## src/rtl/sat_counter.sv

```systemverilog
// Saturating up-counter with synchronous clear.
// Clear wins over a same-cycle increment.
module sat_counter #(
    parameter int W = 32
) (
    input  logic         clock,
    input  logic         reset,
    input  logic         inc,
    input  logic         clr,
    output logic [W-1:0] count
);

    always_ff @(posedge clock or posedge reset) begin
        if (reset) begin
            count <= '0;
        end else if (clr) begin
            count <= '0;
        end else if (inc && (count != '1)) begin
            count <= count + W'(1);
        end
    end

endmodule

```

## config.mk

```make
export PLATFORM = asap7
export DESIGN_NAME = sat_counter
export DESIGN_NICKNAME = d
export VERILOG_FILES = /design/src/rtl/sat_counter.sv
export SDC_FILE = /design/constraint.sdc
export NUM_CORES = 1
export LEC_CHECK = 0
export ABC_AREA = 1
export BUFFER_PORTS_ARGS = -buffer_cell BUFx2_ASAP7_75t_R
export CAP_MARGIN = 0
export CORE_AREA = 1 1 11.9 9.4
export CORNER = TC
export CTS_CLUSTER_DIAMETER = 20
export CTS_CLUSTER_SIZE = 16
export DETAILED_ROUTE_END_ITERATION = 8
export DIE_AREA = 0 0 12.9 10.4
export GPL_TIMING_DRIVEN = 0
export SYNTH_ARGS = -nofsm -noshare
export SYNTH_HDL_FRONTEND = slang
export SYNTH_SLANG_ARGS = --single-unit
```

## constraint.sdc

```tcl
# times in ps, capacitances in fF
create_clock -name clock -period 640 [get_ports clock]
set_input_delay 96 -clock clock [delete_from_list [all_inputs] [get_ports clock]]
set_output_delay 96 -clock clock [all_outputs]
set_load 10 [all_outputs]
```

# Word level (Yosys, flattened, before mapping)

Index checks and enable logic that the tools add are counted.

Memories kept: 0
Memory bits (read-only): 0
Bits in latches: 0
Register bits after elaboration: 32
Output and inout bits: 32
Bits of input ports: 4
Bits in writable memories: 0
Logic and storage cells: 7

Shifts and indexed selects: 0
Magnitude comparators: 0
Equal/unequal tests: 1
$mul: 0
Reductions and logical operators: 2
Muxes and demuxes: 2
Bitwise gates (word level): 0
Add/subtract/negate cells: 1
Div/mod/pow operators: 0

Operators with widths:

| operator                                      | count |
|---|---|
| 2-to-1 mux 32 bit                             | 2 |
| adder 32 x 1 -> 32 bit, second input constant | 1 |
| != test 32 bit, second input constant         | 1 |
| nonzero test 2 bit                            | 1 |
| logical AND 1 bit                             | 1 |

# Logic depth before layout (Yosys ltp)

Gate-level depths: netlist of run 1.

Depth in word-level cells: 4
Mapped depth: 9
Gate-level depth less buffers: 8

# Least setup slack after synthesis of run 1

OpenSTA, ideal clock, no wires.

Path type: register to register
Start: register count[0]
End: register count[0]
Buffers on the path: 1
Arrival: 309.4 ps
Data required time: 612.9 ps
Period minus slack after synthesis: 336.5 ps
Setup slack: 303.5 ps
Library setup time: 27.1 ps
Cell stages (with the launch flop): 10
Path through: DFFASRHQNx1 > NOR2x2 > NAND2x2 > NOR2x2 > NAND2x2 > OAI21x1 > INVx2 > NAND2x2 > BUFx4f > AOI21x1

Longest elaborated chain between the ends: 3
Elaborated cells between the ends (all ways): 6
Those cells by class: add/sub: 1; eq/ne: 1; mux: 2; reduce/logical: 2

RTL lines:

| element                                                  | RTL line | source |
|---|---|---|
| start: declaration                                       | 10       | `output logic [W-1:0] count` |
| start signal: assignment                                 | 19       | `count <= count + W'(1);` |
| adder 32 x 1 -> 32 bit or != test 32 bit (tied branches) | 19, 18   |  |
| 2-to-1 mux 32 bit or logical AND 1 bit (tied branches)   | 18       | `end else if (inc && (count != '1)) begin` |
| 2-to-1 mux 32 bit or nonzero test 2 bit (tied branches)  | --       |  |

Several ways; a longest one is shown, not always the timed one. The select of a mux whose other input is x is not followed.
A chain may end at the register's enable or synchronous reset.

# Worst setup path in the final report of run 1

Start: register count[0]
End: register count[28]

Same word-level chain as after synthesis.

==> out/qor.csv, run 1 <==
stage,metric,value,unit
clock_network,clk buf depth,2,
power_and_ir_drop,combinational power share,23.8,%
synthesis,Simple-Gate Fraction of Synth Area,39.3,%
drt,WL M2,371,um
layout,fraction of layout cells with a size suffix above 1,21.4,%
drt,initial DRC count,69,
floorplan,Die Wd,12.9,um
power_and_ir_drop,Leak Pwr,32.6,nW
placed_design,DP HPWL,639,um
drt,total number of vias,2729,
synthesis,post-synthesis compound-gate area fraction,15.3,%
layout,fin nets,377,
timing,setup_tns,0,ps
drt,DR vias/cell,6.29,
timing,Clock Skews,3.39,ps
synthesis,Yosys warnings,1,
synthesis,area fraction of the dominant cell type after synthesis,31.2,%
drt,Routed M4 length,62,um
synthesis,cell with the most instances after synthesis,NAND2x1,
placed_design,I/O Buffers,35,
grt,gr usage total,7.68,%
clock_network,post-CTS setup buffer count,0,
power_and_ir_drop,register share of total power,36.1,%
layout,Regs by FF count,count (32),
timing,fin. max-slew vios,0,
drt,Post-Route WL,820,um
clock_network,CTS resizes,0,
power_and_ir_drop,Clk pwr share,40.0,%
clock_network,H-tree depth,2,
timing,f_max,2.61,GHz
clock_network,clk slew on worst S/H paths,22,ps
clock_network,Worst-Skew Late Latency,55,ps
synthesis,area share of fa/ha/maj cells after synthesis,0,%
grt,vias in the first global route,2579,
timing,Worst Tran Pin Value,291,ps
timing,hold violation count in the final report,0,
placed_design,dpl ws,255,ps
setup_path,"most used cell, CP",NAND2x2,
synthesis,largest family of logic cells by synthesized area,simple AND/OR/NAND/NOR gates,
grt,first-pass GRT wire length,1290,um
status,status,"finished, final reports clean",
layout,Syn-to-layout area delta,16.8,%
timing,Slew HR,9.16,%
placed_design,GPL Wtd Cong,0.537,
drt,routed len/inst,1.89,um
floorplan,Boundary Pins,36,
setup_path,CP Capture Type,register,
grt,largest net degree at the start of global routing,33,
synthesis,Syn Std Cell Area,38.9,um2
power_and_ir_drop,Switching Fraction,40.0,%
drt,DRT antenna net count,0,
power_and_ir_drop,sw power,0.0437,mW
synthesis,Syn Area/Cell,0.130,um2
synthesis,#FFs+latches synth,32,
timing,Final setup violation count,0,
timing,setup ws final,256,ps
timing,min Tclk post-route,384,ps
setup_path,Slowest cell on crit path,DFFASRHQNx1,
job,Max Cap Viol,0,
floorplan,FP Rows,30,
power_and_ir_drop,Pwr Density,2410,nW/um2
clock_network,CTS Hold Buffers Added,0,
setup_path,Worst EP required,676,ps
layout,antenna cells,0,
drt,Pre-antenna DRT Iters,3,
floorplan,die area,134,um2
clock_network,CTS root buf,BUFx4,
timing,RSZ-0062 raised after global routing,false,
synthesis,Async SR Flop Fraction,100,%
floorplan,Chip Height,10.4,um
clock_network,CTS Buf Count,5,
setup_path,Setup CP Type,register to register,
synthesis,Post-synth top flop,DFFASRHQNx1,
setup_path,CP arrival,420,ps
floorplan,Placeable Area,87.9,um2
clock_network,clk sinks,32,
power_and_ir_drop,Internal Pwr Total,0.0657,mW
synthesis,post-synthesis xor/xnor area fraction,7.01,%
clock_network,TritonCTS clock tree,built,
synthesis,Synth Instances,300,
min_path,Hold Crit Class,primary input to register,
synthesis,synth unique cells,18,
setup_path,"slowest stage delay, CP",85,ps
setup_path,crit-path cells,NOR2x2 -> NAND2x2 -> NOR2x2 -> NAND2x2 -> OAI21x1 -> INVx2 -> NAND2x2 -> BUFx4f -> OAI21x1,
synthesis,Area contributors post-synth,"DFFASRHQNx1 (31%), OAI21x1 (13%), NAND3x1 (13%)",
setup_path,critical-path maximum fanout,10,
layout,max reg flops,32,
grt,Overflow after GRT,0,
setup_path,Startpoint Class,register,
power_and_ir_drop,Max VDD drop,1.38,mV
power_and_ir_drop,power consumption,0.109,mW
drt,DR WL M3,370,um
synthesis,"Seq/Total Area, Yosys",31.2,%
synthesis,top cell type by total area after synthesis,DFFASRHQNx1,
layout,fillcell total,533,
drt,drc violations,0,
layout,Reg with most FFs,count,
timing,final worst-path cycle share,60.0,%
floorplan,Initial Utilization,44.2,%
synthesis,commonest cells in the synthesized netlist,"NAND2x1 (50), NOR2x1 (47), INVx1 (46)",
cells in the final DEF (no fill, tap or decap), types with 2 or more instances in the layout:
cell,synthesis,routed
OAI21x1,43,43
INVx1,46,46
DFFASRHQNx1,32,32
BUFx2,6,42
OR2x2,5,5
AOI21x1,8,8
NAND2x2,3,3
NOR3x1,2,2
NOR2x2,2,2
NAND3x1,31,31
BUFx4,0,5
BUFx4f,2,2
NAND2x1,50,50
NOR2x1,47,47
TIEHIx1,1,32
AND3x1,3,3
XOR2x2,17,17
final timing paths:
| kind | to | start | cells past startpoint | slack, ps |
|---|---|---|---|---|
| worst max-delay path | count[28] | count[0] | 9 | 256 |
| worst min-delay path | count[4] | clr | 2 | 51 |
| worst max register to register | count[28] | count[0] | 9 | 256 |
| worst min register to register | count[3] | count[3] | 1 | 71 |
| max in group asynchronous | count[28] | reset | 2 | 479 |
| min in group asynchronous | count[17] | reset | 2 | 111 |
critical path, delay by kind of cell (launching register included):
kind                   cells  cell delay [ps]
AOI/OAI and AO/OA          2               49
buffers and inverters      2               63
DFF                        1               85
and+or+nand+nor            5              156
stage by stage:
step,std cells,cell area (um2),hold slack (ps),utilization [%]
floorplan,331,40.2,65.8,-
global placement,426,44.5,70.7,50.7
detailed placement,426,44.5,72.0,50.7
CTS,434,45.4,50.6,51.6
global route,434,45.4,49.2,51.6
finish,434,45.4,51.3,51.6
per-layer routing:
| metal | global-route usage, % | vias to the layer above | part of all wire (%) |
|---|---|---|---|
| M7 | 0 | - | 0 |
| M6 | 0 | 0 | 0 |
| M5 | 1.35 | 0 | 1.8 |
| M4 | 1.88 | 22 | 7.6 |
| M3 | 14.2 | 142 | 45 |
| M2 | 20.2 | 1521 | 45 |
| M1 | - | 1044 | - |
power by group through the flow:
stage | clock network [mW] | registers [mW] | logic, mW
floorplan | 0 | 0.0402 | 0.0219
global placement | 0 | 0.0406 | 0.0261
detailed placement | 0 | 0.0407 | 0.0262
CTS | 0.0450 | 0.0396 | 0.0262
global route | 0.0473 | 0.0398 | 0.0272
finish | 0.0438 | 0.0395 | 0.0261
kinds of logic (layout without fill, tap and decap cells):
group / count (synthesis) / after routing
compound gates: 51 / 51
xor+xnor: 17 / 17
buf+inv: 55 / 98
flops: 32 / 32
other cells: 1 / 32
simple gates: 144 / 144
cell type report:
class                           instances  area [um2]  share of cell area, %
Inverter                               47        2.07                   4.56
Timing Repair Buffer                   35        2.55                   5.62
Multi-Input combinational cell        212        24.0                   52.8
Clock buffer                            7       0.787                   1.73
Tap cell                               60        1.75                   3.85
Buffer                                  8       0.671                   1.48
Tie cell                               32        1.40                   3.08
Clock inverter                          1      0.0729                  0.161
Sequential cell                        32        12.1                   26.7
No activity file was read; power rests on OpenSTA's default activity.
==> run 2, diff against run 1 <==
Clock period 640 ps to 360 ps, I/O delays scaled along.
==> run 2 against run 1 <==
Cell area grew 2.5%. Combinational power grew 100%. Critical path type unchanged. Critical endpoint unchanged. Clock power grew 78%. Sequential share of layout area shrank 0.65 points. Maximum frequency grew 11%. Largest cell class unchanged.
==> out/qor.csv, run 2 (synthesis results as in run 1) <==
stage,metric,value,unit,change
status,status,"finished, final reports clean",,unchanged
timing,min Tclk post-route,347,ps,was 384 ps
layout,antenna cells,0,,unchanged
power_and_ir_drop,sw power,0.0790,mW,was 0.0437 mW
drt,Routed M4 length,68,um,was 62 um
timing,setup_tns,0,ps,unchanged
layout,Reg with most FFs,count,,unchanged
power_and_ir_drop,register share of total power,34.1,%,was 36.1%
timing,hold violation count in the final report,0,,unchanged
power_and_ir_drop,Pwr Density,4270,nW/um2,was 2410 nW/um2
floorplan,Initial Utilization,44.2,%,unchanged
grt,Overflow after GRT,0,,unchanged
layout,fillcell total,534,,was 533
timing,worst hold slack,9.46,ps,was 51.3 ps
timing,Worst Tran Pin Value,286,ps,was 291 ps
floorplan,Chip Height,10.4,um,unchanged
drt,Pre-antenna DRT Iters,2,,was 3
placed_design,DP HPWL,639,um,unchanged
timing,RSZ-0062 raised after global routing,false,,unchanged
job,Max Cap Viol,0,,unchanged
floorplan,FP Rows,30,,unchanged
floorplan,Boundary Pins,36,,unchanged
clock_network,H-tree depth,2,,unchanged
drt,total number of vias,2854,,was 2729
power_and_ir_drop,Switching Fraction,39.7,%,was 40.0%
drt,WL M2,380,um,was 371 um
grt,first-pass GRT wire length,1300,um,was 1290 um
layout,fin nets,390,,was 377
placed_design,I/O Buffers,35,,unchanged
layout,Finished Cell Area,46.5,um2,was 45.4 um2
setup_path,Slowest cell on crit path,DFFASRHQNx1,,unchanged
power_and_ir_drop,Leak Pwr,34.9,nW,was 32.6 nW
clock_network,CTS Hold Buffers Added,0,,unchanged
setup_path,CP arrival,384,ps,was 420 ps
drt,DR vias/cell,6.38,,was 6.29
setup_path,"most used cell, CP",NAND2x2,,unchanged
layout,Regs by FF count,count (32),,unchanged
setup_path,CP Capture Type,register,,unchanged
floorplan,Placeable Area,87.9,um2,unchanged
timing,Slew HR,10.7,%,was 9.16%
layout,area of the multi-input gates,24.0,um2,unchanged
drt,DR WL M3,375,um,was 370 um
drt,DRT antenna net count,0,,unchanged
grt,gr usage total,7.74,%,was 7.68%
setup_path,crit-path cells,NOR2x2 -> NAND2x2 -> NOR2x2 -> NAND2x2 -> OAI21x1 -> INVx2 -> NAND2x2 -> BUFx4f -> OAI21x1,,unchanged
drt,Post-Route WL,841,um,was 820 um
floorplan,die area,134,um2,unchanged
setup_path,"slowest stage delay, CP",72,ps,was 85 ps
min_path,Hold Crit Class,primary input to register,,unchanged
power_and_ir_drop,combinational power share,26.6,%,was 23.8%
setup_path,Startpoint Class,register,,unchanged
clock_network,CTS resizes,0,,unchanged
setup_path,Setup CP Type,register to register,,unchanged
layout,final core occ,52.9,%,was 51.6%
timing,f_max,2.88,GHz,was 2.61 GHz
clock_network,CTS root buf,BUFx4,,unchanged
layout,"commonest non-fill, non-tap cell in the layout",NAND2x1,,unchanged
placed_design,Area after DPL,44.5,um2,unchanged
clock_network,TritonCTS clock tree,built,,unchanged
timing,final worst-path cycle share,96.4,%,was 60.0%
layout,fraction of layout cells with a size suffix above 1,24.0,%,was 21.4%
drt,drc violations,0,,unchanged
layout,max reg flops,32,,unchanged
floorplan,Die Wd,12.9,um,unchanged
placed_design,GPL Wtd Cong,0.537,,unchanged
clock_network,CTS Buf Count,5,,unchanged
layout,"commonest non-fill, non-tap cells in the layout","NAND2x1 (50), NOR2x1 (47), INVx1 (46)",,unchanged
clock_network,Worst-Skew Late Latency,55,ps,about the same
timing,Clock Skews,4.12,ps,was 3.39 ps
clock_network,clk slew on worst S/H paths,21,ps,was 22 ps
power_and_ir_drop,Clk pwr share,39.3,%,was 40.0%
setup_path,critical-path maximum fanout,10,,unchanged
grt,largest net degree at the start of global routing,33,,unchanged
clock_network,clk sinks,32,,unchanged
timing,Final setup violation count,0,,unchanged
clock_network,clk buf depth,2,,unchanged
setup_path,Worst EP required,397,ps,was 676 ps
timing,fin. max-slew vios,0,,unchanged
grt,vias in the first global route,2605,,was 2579
power_and_ir_drop,Max VDD drop,2.31,mV,was 1.38 mV
power_and_ir_drop,Internal Pwr Total,0.120,mW,was 0.0657 mW
drt,initial DRC count,33,,was 69
layout,register area,12.1,um2,unchanged
drt,routed len/inst,1.88,um,was 1.89 um
layout,Syn-to-layout area delta,19.7,%,was 16.8%
## run 2: changes by cell type in the layout (fill, tap and decap cells not counted), sizes merged
cell  before  now
BUF       50   63
## run 2: final cells by class
type / count / share of cell area [%]
clock buffers: 7 / 1.69
plain buffers: 8 / 1.44
clock inverters: 1 / 0.157
flip-flops and latches: 32 / 26.1
inverters: 47 / 4.45
well taps: 60 / 3.76
multi-input cells: 212 / 51.5
repair buffers: 48 / 7.93
tie cells: 32 / 3.01
## run 2: worst paths after layout
kind / from / end / slack [ps] / cells after the start
worst min-delay path: clr / count[4] / 9 / 2
worst max register to register: count[0] / count[28] / 13 / 9
worst min register to register: count[3] / count[3] / 79 / 2
worst max-delay path: count[0] / count[28] / 13 / 9
max in group asynchronous: reset / count[7] / 245 / 2
min in group asynchronous: reset / count[17] / 70 / 2
## run 2: stage by stage
stage | setup WS, ps | total power [mW] | cells
floorplan | 23.5 | 0.110 | 331
global placement | -22.8 | 0.119 | 426
detailed placement | -24.8 | 0.119 | 426
CTS | 0.0709 | 0.200 | 438
global route | 0.220 | 0.207 | 447
finish | 13.1 | 0.199 | 447
## run 2: what timing repair did
| action | CTS | global route |
|---|---|---|
| setup buffers | 4 | 9 |
| pin swaps | 0 | 1 |
| setup endpoints to repair | 20 | 20 |
## run 2: worst max-delay path: cells and delay by family (launching register included)
family          cells  cell delay (ps)
compound gates      2               45
simple gates        5              138
buf+inv             2               63
flops               1               72
## run 2: layer usage
metal / track usage (%) / share of wire, %
M6: 0 / 0
M3: 14.2 / 45
M2: 20.5 / 45
M4: 1.88 / 8.1
M7: 0 / 0
M5: 1.35 / 1.9
## run 2: power by group through the flow
stage	Clock, mW	Sequential (mW)	Combinational, mW
final	0.0781	0.0678	0.0529
after global routing	0.0837	0.0680	0.0553
after CTS	0.0799	0.0683	0.0518
after detailed placement	0	0.0723	0.0466
after global placement	0	0.0722	0.0463
after floorplan	0	0.0715	0.0389
